===== src/rtl/data_mem_unit_pkg.sv =====
// Shared types and constants for the memory-stage data unit.
// The NB_* defaults match the control unit's data/address sizing.
package data_mem_unit_pkg;

  localparam int NB_DATA_DEF      = 32;
  localparam int NB_ADDR_DEF      = 5;
  localparam int NB_BYTE_ADDR_DEF = 32;

  typedef enum logic {
    ST_CLEAR = 1'b0,
    ST_READY = 1'b1
  } state_e;

  typedef enum logic [1:0] {
    W_BYTE = 2'd0,
    W_HALF = 2'd1,
    W_WORD = 2'd2,
    W_NONE = 2'd3
  } width_e;

  localparam logic [3:0] LANE_MASK_BYTE = 4'b0001;
  localparam logic [3:0] LANE_MASK_HALF = 4'b0011;
  localparam logic [3:0] LANE_MASK_WORD = 4'b1111;

  // Word beats halfword beats byte when several enables are raised together.
  function automatic width_e width_sel(input logic byte_en, input logic half_en,
                                       input logic word_en);
    if (word_en)      return W_WORD;
    else if (half_en) return W_HALF;
    else if (byte_en) return W_BYTE;
    else              return W_NONE;
  endfunction

endpackage


===== src/rtl/data_mem_unit_if.sv =====
// Request/response bundle between the pipeline memory stage and data_mem_unit.
interface data_mem_unit_if #(
  parameter int NB_DATA      = 32,
  parameter int NB_ADDR      = 5,
  parameter int NB_BYTE_ADDR = 32
) ();
  // No backpressure: a request is taken on any edge where the unit is ready,
  // i_enable is high and a read or write is asserted; o_read_valid and
  // o_misaligned are single-cycle pulses registered on that same edge.
  logic                    i_enable;
  logic                    i_mem_read;
  logic                    i_mem_write;
  logic                    i_byte_en;
  logic                    i_halfword_en;
  logic                    i_word_en;
  logic                    i_unsigned;
  logic [NB_BYTE_ADDR-1:0] i_address;
  logic [NB_DATA-1:0]      i_write_data;
  logic [NB_ADDR-1:0]      i_debug_addr;
  logic [NB_DATA-1:0]      o_read_data;
  logic                    o_read_valid;
  logic                    o_misaligned;
  logic                    o_ready;
  logic [NB_DATA-1:0]      o_debug_data;

  modport slave (
    input  i_enable, i_mem_read, i_mem_write, i_byte_en, i_halfword_en,
           i_word_en, i_unsigned, i_address, i_write_data, i_debug_addr,
    output o_read_data, o_read_valid, o_misaligned, o_ready, o_debug_data
  );

  modport master (
    output i_enable, i_mem_read, i_mem_write, i_byte_en, i_halfword_en,
           i_word_en, i_unsigned, i_address, i_write_data, i_debug_addr,
    input  o_read_data, o_read_valid, o_misaligned, o_ready, o_debug_data
  );
endinterface


===== src/rtl/data_mem_unit_lane_align.sv =====
// Little-endian lane merge for stores, lane extract/extend for loads, and
// alignment check. Lane logic is built around a 32-bit, four-byte word.
module mem_lane_align
  import data_mem_unit_pkg::*;
(
  input  width_e      width_i,
  input  logic [1:0]  offset_i,
  input  logic        unsigned_i,
  input  logic [31:0] old_word_i,
  input  logic [31:0] wdata_i,
  output logic [31:0] merged_o,
  output logic [31:0] load_o,
  output logic        misaligned_o
);
  logic [1:0]  lane;
  logic [3:0]  mask;
  logic [31:0] wr_shift;
  logic [31:0] rd_shift;

  always_comb begin
    lane = 2'd0;
    mask = 4'b0000;
    case (width_i)
      W_BYTE: begin lane = offset_i;              mask = LANE_MASK_BYTE << offset_i; end
      W_HALF: begin lane = {offset_i[1], 1'b0};   mask = LANE_MASK_HALF << {offset_i[1], 1'b0}; end
      W_WORD: begin lane = 2'd0;                  mask = LANE_MASK_WORD; end
      default: begin lane = 2'd0;                 mask = 4'b0000; end
    endcase

    wr_shift = wdata_i << {lane, 3'b000};
    rd_shift = old_word_i >> {lane, 3'b000};

    for (int i = 0; i < 4; i++) begin
      merged_o[8*i +: 8] = mask[i] ? wr_shift[8*i +: 8] : old_word_i[8*i +: 8];
    end

    case (width_i)
      W_BYTE:  load_o = {{24{~unsigned_i & rd_shift[7]}}, rd_shift[7:0]};
      W_HALF:  load_o = {{16{~unsigned_i & rd_shift[15]}}, rd_shift[15:0]};
      W_WORD:  load_o = rd_shift;
      default: load_o = 32'd0;
    endcase

    misaligned_o = ((width_i == W_HALF) && offset_i[0]) ||
                   ((width_i == W_WORD) && (offset_i != 2'd0));
  end
endmodule


===== src/rtl/data_mem_unit.sv =====
// Memory-stage data RAM: clears itself after reset, then serves sub-word
// loads/stores from the control unit and a debug read while halted.
module data_mem_unit
  import data_mem_unit_pkg::*;
#(
  parameter int NB_DATA      = NB_DATA_DEF,
  parameter int NB_ADDR      = NB_ADDR_DEF,
  parameter int NB_BYTE_ADDR = NB_BYTE_ADDR_DEF
) (
  input  logic            i_clock,
  input  logic            i_reset,
  data_mem_unit_if.slave  bus,
  output state_e          o_state
);
  localparam int DEPTH = 2 ** NB_ADDR;

  logic [NB_DATA-1:0] mem_q [DEPTH];

  state_e             state_q, state_d;
  logic [NB_ADDR-1:0] cnt_q, cnt_d;
  logic [NB_DATA-1:0] read_data_q, read_data_d;
  logic               read_valid_q, read_valid_d;
  logic               misaligned_q, misaligned_d;
  logic [NB_DATA-1:0] debug_data_q, debug_data_d;

  logic [NB_ADDR-1:0] idx;
  width_e             width;
  logic [NB_DATA-1:0] merged, load_val;
  logic               mis_chk, access, do_store, do_load;
  logic               ram_we;
  logic [NB_ADDR-1:0] ram_waddr;
  logic [NB_DATA-1:0] ram_wdata;
  logic               unused_addr;

  // Upper address bits fold away, so the RAM wraps modulo DEPTH words.
  assign idx         = bus.i_address[NB_ADDR+1:2];
  assign unused_addr = ^bus.i_address[NB_BYTE_ADDR-1:NB_ADDR+2];
  assign width       = width_sel(bus.i_byte_en, bus.i_halfword_en, bus.i_word_en);

  mem_lane_align u_align (
    .width_i      (width),
    .offset_i     (bus.i_address[1:0]),
    .unsigned_i   (bus.i_unsigned),
    .old_word_i   (mem_q[idx]),
    .wdata_i      (bus.i_write_data),
    .merged_o     (merged),
    .load_o       (load_val),
    .misaligned_o (mis_chk)
  );

  assign access   = (state_q == ST_READY) && bus.i_enable &&
                    (bus.i_mem_read || bus.i_mem_write) && (width != W_NONE);
  assign do_store = access && !mis_chk && bus.i_mem_write;
  assign do_load  = access && !mis_chk && bus.i_mem_read && !bus.i_mem_write;

  always_comb begin
    state_d      = state_q;
    cnt_d        = cnt_q;
    ram_we       = 1'b0;
    ram_waddr    = idx;
    ram_wdata    = merged;
    read_data_d  = read_data_q;
    read_valid_d = 1'b0;
    misaligned_d = 1'b0;
    debug_data_d = debug_data_q;
    case (state_q)
      ST_CLEAR: begin
        ram_we    = 1'b1;
        ram_waddr = cnt_q;
        ram_wdata = '0;
        cnt_d     = cnt_q + 1'b1;
        if (cnt_q == NB_ADDR'(DEPTH - 1)) state_d = ST_READY;
      end
      ST_READY: begin
        ram_we       = do_store;
        misaligned_d = access && mis_chk;
        read_valid_d = do_load;
        if (do_load) read_data_d = load_val;
        if (!bus.i_enable) debug_data_d = mem_q[bus.i_debug_addr];
      end
      default: state_d = ST_CLEAR;
    endcase
  end

  always_ff @(posedge i_clock or posedge i_reset) begin
    if (i_reset) begin
      state_q      <= ST_CLEAR;
      cnt_q        <= '0;
      read_data_q  <= '0;
      read_valid_q <= 1'b0;
      misaligned_q <= 1'b0;
      debug_data_q <= '0;
    end else begin
      state_q      <= state_d;
      cnt_q        <= cnt_d;
      read_data_q  <= read_data_d;
      read_valid_q <= read_valid_d;
      misaligned_q <= misaligned_d;
      debug_data_q <= debug_data_d;
    end
  end

  // RAM contents survive reset; only the sweep clears them.
  always_ff @(posedge i_clock) begin
    if (ram_we) mem_q[ram_waddr] <= ram_wdata;
  end

  assign bus.o_read_data  = read_data_q;
  assign bus.o_read_valid = read_valid_q;
  assign bus.o_misaligned = misaligned_q;
  assign bus.o_ready      = (state_q == ST_READY);
  assign bus.o_debug_data = debug_data_q;
  assign o_state          = state_q;
endmodule

===== src/flat_wrapper.sv =====
// flat-port wrapper written by rule: the top's interface ports become plain ports
module data_mem_unit_flat import data_mem_unit_pkg::*;
#(
  parameter int NB_DATA      = NB_DATA_DEF,
  parameter int NB_ADDR      = NB_ADDR_DEF,
  parameter int NB_BYTE_ADDR = NB_BYTE_ADDR_DEF
)
  (i_clock, i_reset, o_state, bus_i_enable, bus_i_mem_read, bus_i_mem_write, bus_i_byte_en, bus_i_halfword_en, bus_i_word_en, bus_i_unsigned, bus_i_address, bus_i_write_data, bus_i_debug_addr, bus_o_read_data, bus_o_read_valid, bus_o_misaligned, bus_o_ready, bus_o_debug_data);
  data_mem_unit_if #(.NB_DATA(NB_DATA), .NB_ADDR(NB_ADDR), .NB_BYTE_ADDR(NB_BYTE_ADDR)) bus_i ();
  input  logic i_clock;
  input  logic i_reset;
  output state_e o_state;
  input wire logic [$bits(bus_i.i_enable)-1:0] bus_i_enable;
  input wire logic [$bits(bus_i.i_mem_read)-1:0] bus_i_mem_read;
  input wire logic [$bits(bus_i.i_mem_write)-1:0] bus_i_mem_write;
  input wire logic [$bits(bus_i.i_byte_en)-1:0] bus_i_byte_en;
  input wire logic [$bits(bus_i.i_halfword_en)-1:0] bus_i_halfword_en;
  input wire logic [$bits(bus_i.i_word_en)-1:0] bus_i_word_en;
  input wire logic [$bits(bus_i.i_unsigned)-1:0] bus_i_unsigned;
  input wire logic [$bits(bus_i.i_address)-1:0] bus_i_address;
  input wire logic [$bits(bus_i.i_write_data)-1:0] bus_i_write_data;
  input wire logic [$bits(bus_i.i_debug_addr)-1:0] bus_i_debug_addr;
  output wire logic [$bits(bus_i.o_read_data)-1:0] bus_o_read_data;
  output wire logic [$bits(bus_i.o_read_valid)-1:0] bus_o_read_valid;
  output wire logic [$bits(bus_i.o_misaligned)-1:0] bus_o_misaligned;
  output wire logic [$bits(bus_i.o_ready)-1:0] bus_o_ready;
  output wire logic [$bits(bus_i.o_debug_data)-1:0] bus_o_debug_data;
  assign bus_i.i_enable = bus_i_enable;
  assign bus_i.i_mem_read = bus_i_mem_read;
  assign bus_i.i_mem_write = bus_i_mem_write;
  assign bus_i.i_byte_en = bus_i_byte_en;
  assign bus_i.i_halfword_en = bus_i_halfword_en;
  assign bus_i.i_word_en = bus_i_word_en;
  assign bus_i.i_unsigned = bus_i_unsigned;
  assign bus_i.i_address = bus_i_address;
  assign bus_i.i_write_data = bus_i_write_data;
  assign bus_i.i_debug_addr = bus_i_debug_addr;
  assign bus_o_read_data = bus_i.o_read_data;
  assign bus_o_read_valid = bus_i.o_read_valid;
  assign bus_o_misaligned = bus_i.o_misaligned;
  assign bus_o_ready = bus_i.o_ready;
  assign bus_o_debug_data = bus_i.o_debug_data;
  data_mem_unit #(.NB_DATA(NB_DATA), .NB_ADDR(NB_ADDR), .NB_BYTE_ADDR(NB_BYTE_ADDR)) u_core (.i_clock(i_clock), .i_reset(i_reset), .bus(bus_i), .o_state(o_state));
endmodule

===== config.mk =====
export PLATFORM = ihp-sg13g2
export DESIGN_NAME = data_mem_unit_flat
export DESIGN_NICKNAME = d
export VERILOG_FILES = /design/src/rtl/data_mem_unit_pkg.sv /design/src/rtl/data_mem_unit_if.sv /design/src/rtl/data_mem_unit_lane_align.sv /design/src/rtl/data_mem_unit.sv /design/src/flat_wrapper.sv
export SDC_FILE = /design/constraint.sdc
export NUM_CORES = 1
export LEC_CHECK = 0
export ABC_AREA = 1
export BUFFER_PORTS_ARGS = -buffer_cell sg13g2_buf_2
export CORE_MARGIN = 20
export CORE_UTILIZATION = 29
export DETAILED_ROUTE_END_ITERATION = 6
export HOLD_SLACK_MARGIN = 0.1
export PLACE_DENSITY = 0.57
export SETUP_SLACK_MARGIN = 0.2
export SYNTH_ARGS = -nofsm -noshare
export SYNTH_HDL_FRONTEND = slang
export SYNTH_SLANG_ARGS = --single-unit
export TNS_END_PERCENT = 50

===== constraint.sdc =====
create_clock -name i_clock -period 1.4 [get_ports i_clock]
set_input_delay 0.07 -clock i_clock [delete_from_list [all_inputs] [get_ports i_clock]]
set_output_delay 0.07 -clock i_clock [all_outputs]
set_load 0.05 [all_outputs]

# After elaboration in Yosys (flattened, before gate mapping)
# Memories as Yosys holds them, arrays and structs flattened. A register that Yosys moved wholly into a read port is not among the register bits.
# Cells that the tools add are included.
[word_totals]
elab_cells = 57
ff_bits = 40
mem_count = 1
input_bits = 78
output_inout_bits = 68
ramBits = 1024
[mem_list]
columns = ["memory", "depth", "word_bits", "read_ports", "rd_ports_with_merged_regs", "write_ports", "line", "rtl"]
rows = [
  ["u_core.mem_q", 32, 32, 2, 1, 1, "data_mem_unit.sv:17", "logic [NB_DATA-1:0] mem_q [DEPTH];"],
]
[op_classes]
reduce_logical = 18
add_sub_neg = 1
muxes = 19
eq_ne = 4
shift = 4
n_bitwise = 5
[ops]
columns = ["op", "count"]
rows = [
  ["$pmux 32 s3", 1],
  ["$mux 32", 1],
  ["$mux 8", 4],
  ["$shl 32x5->32", 1],
  ["$shr 32x5->32", 1],
  ["$pmux 4 s3", 1],
  ["$logic_and 1x1->1", 10],
  ["$mux 1", 6],
  ["$mux 2", 3],
  ["$add 5x1->5 const B", 1],
  ["$eq 5x5->1 const B", 1],
  ["$mux 5", 1],
  ["$pmux 2 s2", 1],
  ["$reduce_and 2->1", 2],
  ["$shl 1x2->4 const A", 1],
  ["$shl 2x2->4 const A", 1],
  ["$not 1->1", 3],
  ["$and 1x1->1", 2],
  ["$eq 2x1->1 const B", 1],
  ["$eq 2x2->1 const B", 1],
  ["$logic_not 1->1", 2],
  ["$logic_not 2->1", 1],
  ["$logic_or 1x1->1", 2],
  ["$ne 2x2->1 const B", 1],
  ["2 further kinds", 2],
]

# Longest topological paths before layout
[logic_depth]
depth_word = 12
depth_mapped = 19
depth_no_buf = 15

# Hierarchy
# Synthesis repeated with hierarchy kept, for this count alone.
[unflattened]
cells_unflattened = 8680
area_unflattened_um2 = 126686.1
[modules_own_cells]
columns = ["module", "area_each_um2", "cells_per_inst", "instances"]
rows = [
  ["data_mem_unit", 124050.1, 8379, 1],
  ["mem_lane_align", 2636.0, 301, 1],
]

# Worst setup path before layout
# OpenSTA, ideal clock, no wires.
[synth_timing]
path_kind = "flip-flop to flip-flop"
start = "register u_core.state_q, in the netlist u_core.bus.o_ready"
end = "memory u_core.mem_q[28][28]"
setup_time_ns = 0.120
arrival_ns = 1.444
required_ns = 1.280
path_stages_with_launch = 15
synth_period_minus_slack_ns = 1.564
setup_slack_ns = -0.164
path_buffers = 4
cell_sequence = "dfrbpq_1 buf_8 nand2_1 a21oi_1 nand3b_1 o21ai_1 buf_4 nand2_2 inv_8 nand2_2 inv_2 buf_16 buf_16 nor2_1 a21oi_2"
[synth_via]
elab_chain_len = 8
[synth_lines]
columns = ["item", "line", "rtl"]
rows = [
  ["from (decl)", "data_mem_unit.sv:19", "state_e state_q, state_d;"],
  ["from (signal assigned)", "data_mem_unit.sv:94", "state_q <= state_d;"],
  ["$logic_and 1x1->1 (2 in a row)", "data_mem_unit.sv:51", "assign access = (state_q == ST_READY) && bus.i_enable &&"],
  ["$logic_and 1x1->1", "data_mem_unit.sv:52", "(bus.i_mem_read || bus.i_mem_write) && (width != W_NONE);"],
  ["$logic_and 1x1->1 (2 in a row)", "data_mem_unit.sv:53", "assign do_store = access && !mis_chk && bus.i_mem_write;"],
  ["$pmux 1 s2", "data_mem_unit.sv:66", "case (state_q)"],
  ["$mux 1", "data_mem_unit.sv:105", "if (ram_we) mem_q[ram_waddr] <= ram_wdata;"],
  ["$mux 1 (implied by the code)", "data_mem_unit.sv:105", ""],
  ["to (decl)", "data_mem_unit.sv:17", ""],
]
# Several ways; a longest one is shown, not always the timed one.

==> reports/metrics.cfg <==
[run_status]
outcome = finished with violations
violations = fanout limit, setup timing

[placed_design]
place_hpwl_mm = 307.8
gp_congestion = 0.5185
placed_area_sq_mm = 0.1529
dp.cells = 11160
place.port_buffers = 120

[global_routing]
grt_pass1_vias = 68320
antenna_found_initial = 5
overflow = 0
grt-busiest-layer = Metal2
grt_start_max_net_pins = 17
grt.total_usage_pct = 9.781
grt_pass1_wl_mm = 558.2
use_metal2_pct = 22.85
use_metal4_pct = 0.6608
grt_util_metal3_pct = 16.23

[floorplanning]
dieArea_sq_mm = 0.4985
tapCellCount = 0
initial_utilization_pct = 29.21
fp-row-count = 175
die_h_um = 706.0
dieWidth_um = 706.0
core_area_sq_mm = 0.4404
pin_count = 146

[logic_synthesis]
syn_area_per_cell_sq_um = 15.40
synth.distinct_cells = 38
synth_common_cells = a21oi_1, dfrbpq_1, nor2_1
synthFlopType = dfrbpq_1
synth_area_sq_mm = 0.1286
ys_ff_latch = 1096
synthMostInstantiatedCell = a21oi_1
synth_area_leaders = dfrbpq_1, a21oi_1, o21ai_1, buf_8, nor2_1
synth_top_area_share_pct = 41.74
synth_top_cell_by_area = dfrbpq_1
synth_cells = 8356
synth.yosys.seq_area_share_pct = 41.74
yosys_warnings = 1

[pwr]
internal_power_w = 0.07003
power.leakage_nw = 18180
seqPwrFrac_pct = 51.1
p_comb_share_pct = 13.8
switchingPower_w = 0.01837
p_per_area_mw_per_mm2 = 505.0
netSwitchingFraction_pct = 20.77
ir_drop_mv = 20.62
clkPwrFrac_pct = 35.1

[cells_and_area]
instances_no_fill = 11760
fill_cells = 27040
n_antenna_cell = 0
drive_gt1_share_pct = 24.16
syn_to_final_growth_pct = 36.09
fin_util_pct = 39.75
nNetsFinal = 11830
fin_area_sq_mm = 0.1751

[sta]
slew_viol_final = 0
fmax_mhz = 453.7
fin_setup_tns_ns = -307.81
skew_ns = 0.02479
rsz0062_at_grt = true
hold_viol_final = 0
period_needed_ns = 2.204
relSlewSlack_pct = 78.88
tightest_slew_ns = 0.5295
fanout_violations = 1
setup_ws_ns = -0.8042
finalCritPeriodShare_pct = 157.4
setup_viol = 1076

[setup_path]
end_kind = flop
start_kind = flop
required_ns = 1.71
crit_arrival_ns = 2.51
path_class = reg -> reg
rrSetupSlack_ns = -0.80
cp_max_fo = 2

[clocking]
numCtsBuffers = 186
clock-sinks = 1096
clock_path_buffers = 4
cts_tree = done
clock_latency_ns = 0.45
ctsRootBufferMaster = buf_16
cts_max_level = 5
clk_pin_slew_ns = 0.03

[drt]
viasPerCell = 6.114
vias = 71900
dr.pass1.iters = 5
drtAntennaViolNets = 0
dr.first_iter.drc_count = 5399
drc = 0
wl_mm = 395.9
wire_per_inst_um = 33.66

[hold_path]
hold_path.class = in -> reg

[flow_run]
drv_cap = 0

path summary, 6_finish.rpt:
check | startpoint | end | cells after the start
worst min register to register | u_core.bus.o_debug_data[14] | u_core.bus.o_debug_data[14] | 2
max in group asynchronous | i_reset | u_core.bus.o_read_data[18] | 6
min in group asynchronous | i_reset | u_core.cnt_q[4] | 4
worst max register to register | u_core.mem_q[13][8] | u_core.bus.o_debug_data[8] | 27
worst min-delay path | bus_i_write_data[5] | u_core.mem_q[27][5] | 4
worst max-delay path | u_core.mem_q[13][8] | u_core.bus.o_debug_data[8] | 27
logic make-up after synthesis:
logic type | Yosys count | synth area share (%)
AND/OR/NAND/NOR | 2541 | 15.87
other | 1 | 0.005642
AO/OA/AOI/OAI | 3187 | 24.91
XOR/XNOR | 5 | 0.05642
buffers and inverters | 1519 | 17.32
multiplexers | 7 | 0.09873
flip-flops | 1096 | 41.74
layout by cell type, fill, tap and decap left out, drive strengths merged, types with 33 or more instances in the layout:
master  instances
nor2b          43
a21oi        2041
inv           663
buf          3221
nand3b         33
o21ai         998
nand2         659
a221oi         37
dfrbpq       1096
nand3         610
a22oi          87
tiehi        1024
nand2b         86
nor2         1074
cell type report:
type / instances / area [sq um] / share of cell area (%)
clock buffer: 195 / 8845 / 5.052
tie: 1024 / 7432 / 4.245
sequential: 1096 / 53780 / 30.72
inverter: 663 / 4099 / 2.341
timing repair buffer: 3042 / 46230 / 26.41
multi-input combinational: 5740 / 54690 / 31.24
worst max-delay path, cell delays in order, from the launching register on:
cell      delay, ns
dfrbpq_1       0.18
inv_2          0.05
buf_2          0.08
buf_2          0.07
buf_2          0.07
buf_1          0.07
buf_1          0.07
buf_2          0.08
buf_1          0.06
buf_1          0.07
buf_1          0.07
buf_1          0.06
buf_1          0.06
buf_1          0.06
buf_1          0.07
buf_2          0.08
buf_8          0.08
buf_8          0.07
buf_8          0.07
buf_8          0.07
a21oi_2        0.06
o21ai_1        0.05
nand3_1        0.05
nand3_1        0.08
nand3_1        0.06
nand3_1        0.13
buf_4          0.12
o21ai_1        0.04
per-layer routing:
layer	share of wire (%)	vias to the layer above	wire, um
Metal1	-	34860	-
Metal2	48	33550	189200
Metal3	45	3450	178900
Metal4	7.0	38	27640
Metal5	0.045	-	178
flip-flops by register name (all words and copies together), names as in the netlist:
name and count:
u_core.bus.o_debug_data 32, u_core.mem_q 1024, u_core.bus.o_read_valid 1, u_core.bus.o_ready 1, u_core.bus.o_read_data 32, u_core.bus.o_misaligned 1
u_core.cnt_q 5
what timing repair did:
action	4_1_cts	5_1_grt
endpoints found under the setup margin	1091	1093
pin swaps	49	86
resized for setup	553	531
hold buffers	16	0
setup buffers	256	135
endpoints found under the hold margin	78	0
through the flow:
stage               hold slack [ns]  power, W  worst slack (ns)
floorplan                    0.2156   0.05236           -0.1369
global placement             0.2825   0.05631            -1.378
detailed placement           0.2835   0.05647            -1.385
CTS                          0.1040   0.08774           -0.6174
global route                 0.1188   0.09064           -0.9079
finish                       0.2129   0.08841           -0.8042
power by group through the flow:
stage | combinational [W] | sequential (W) | clock (W)
floorplan | 0.00655 | 0.0458 | 0
global placement | 0.0109 | 0.0454 | 0
detailed placement | 0.0110 | 0.0454 | 0
CTS | 0.0117 | 0.0451 | 0.0310
global route | 0.0131 | 0.0452 | 0.0323
finish | 0.0122 | 0.0451 | 0.0310
Note: power is estimated with default switching activity, not from simulation.
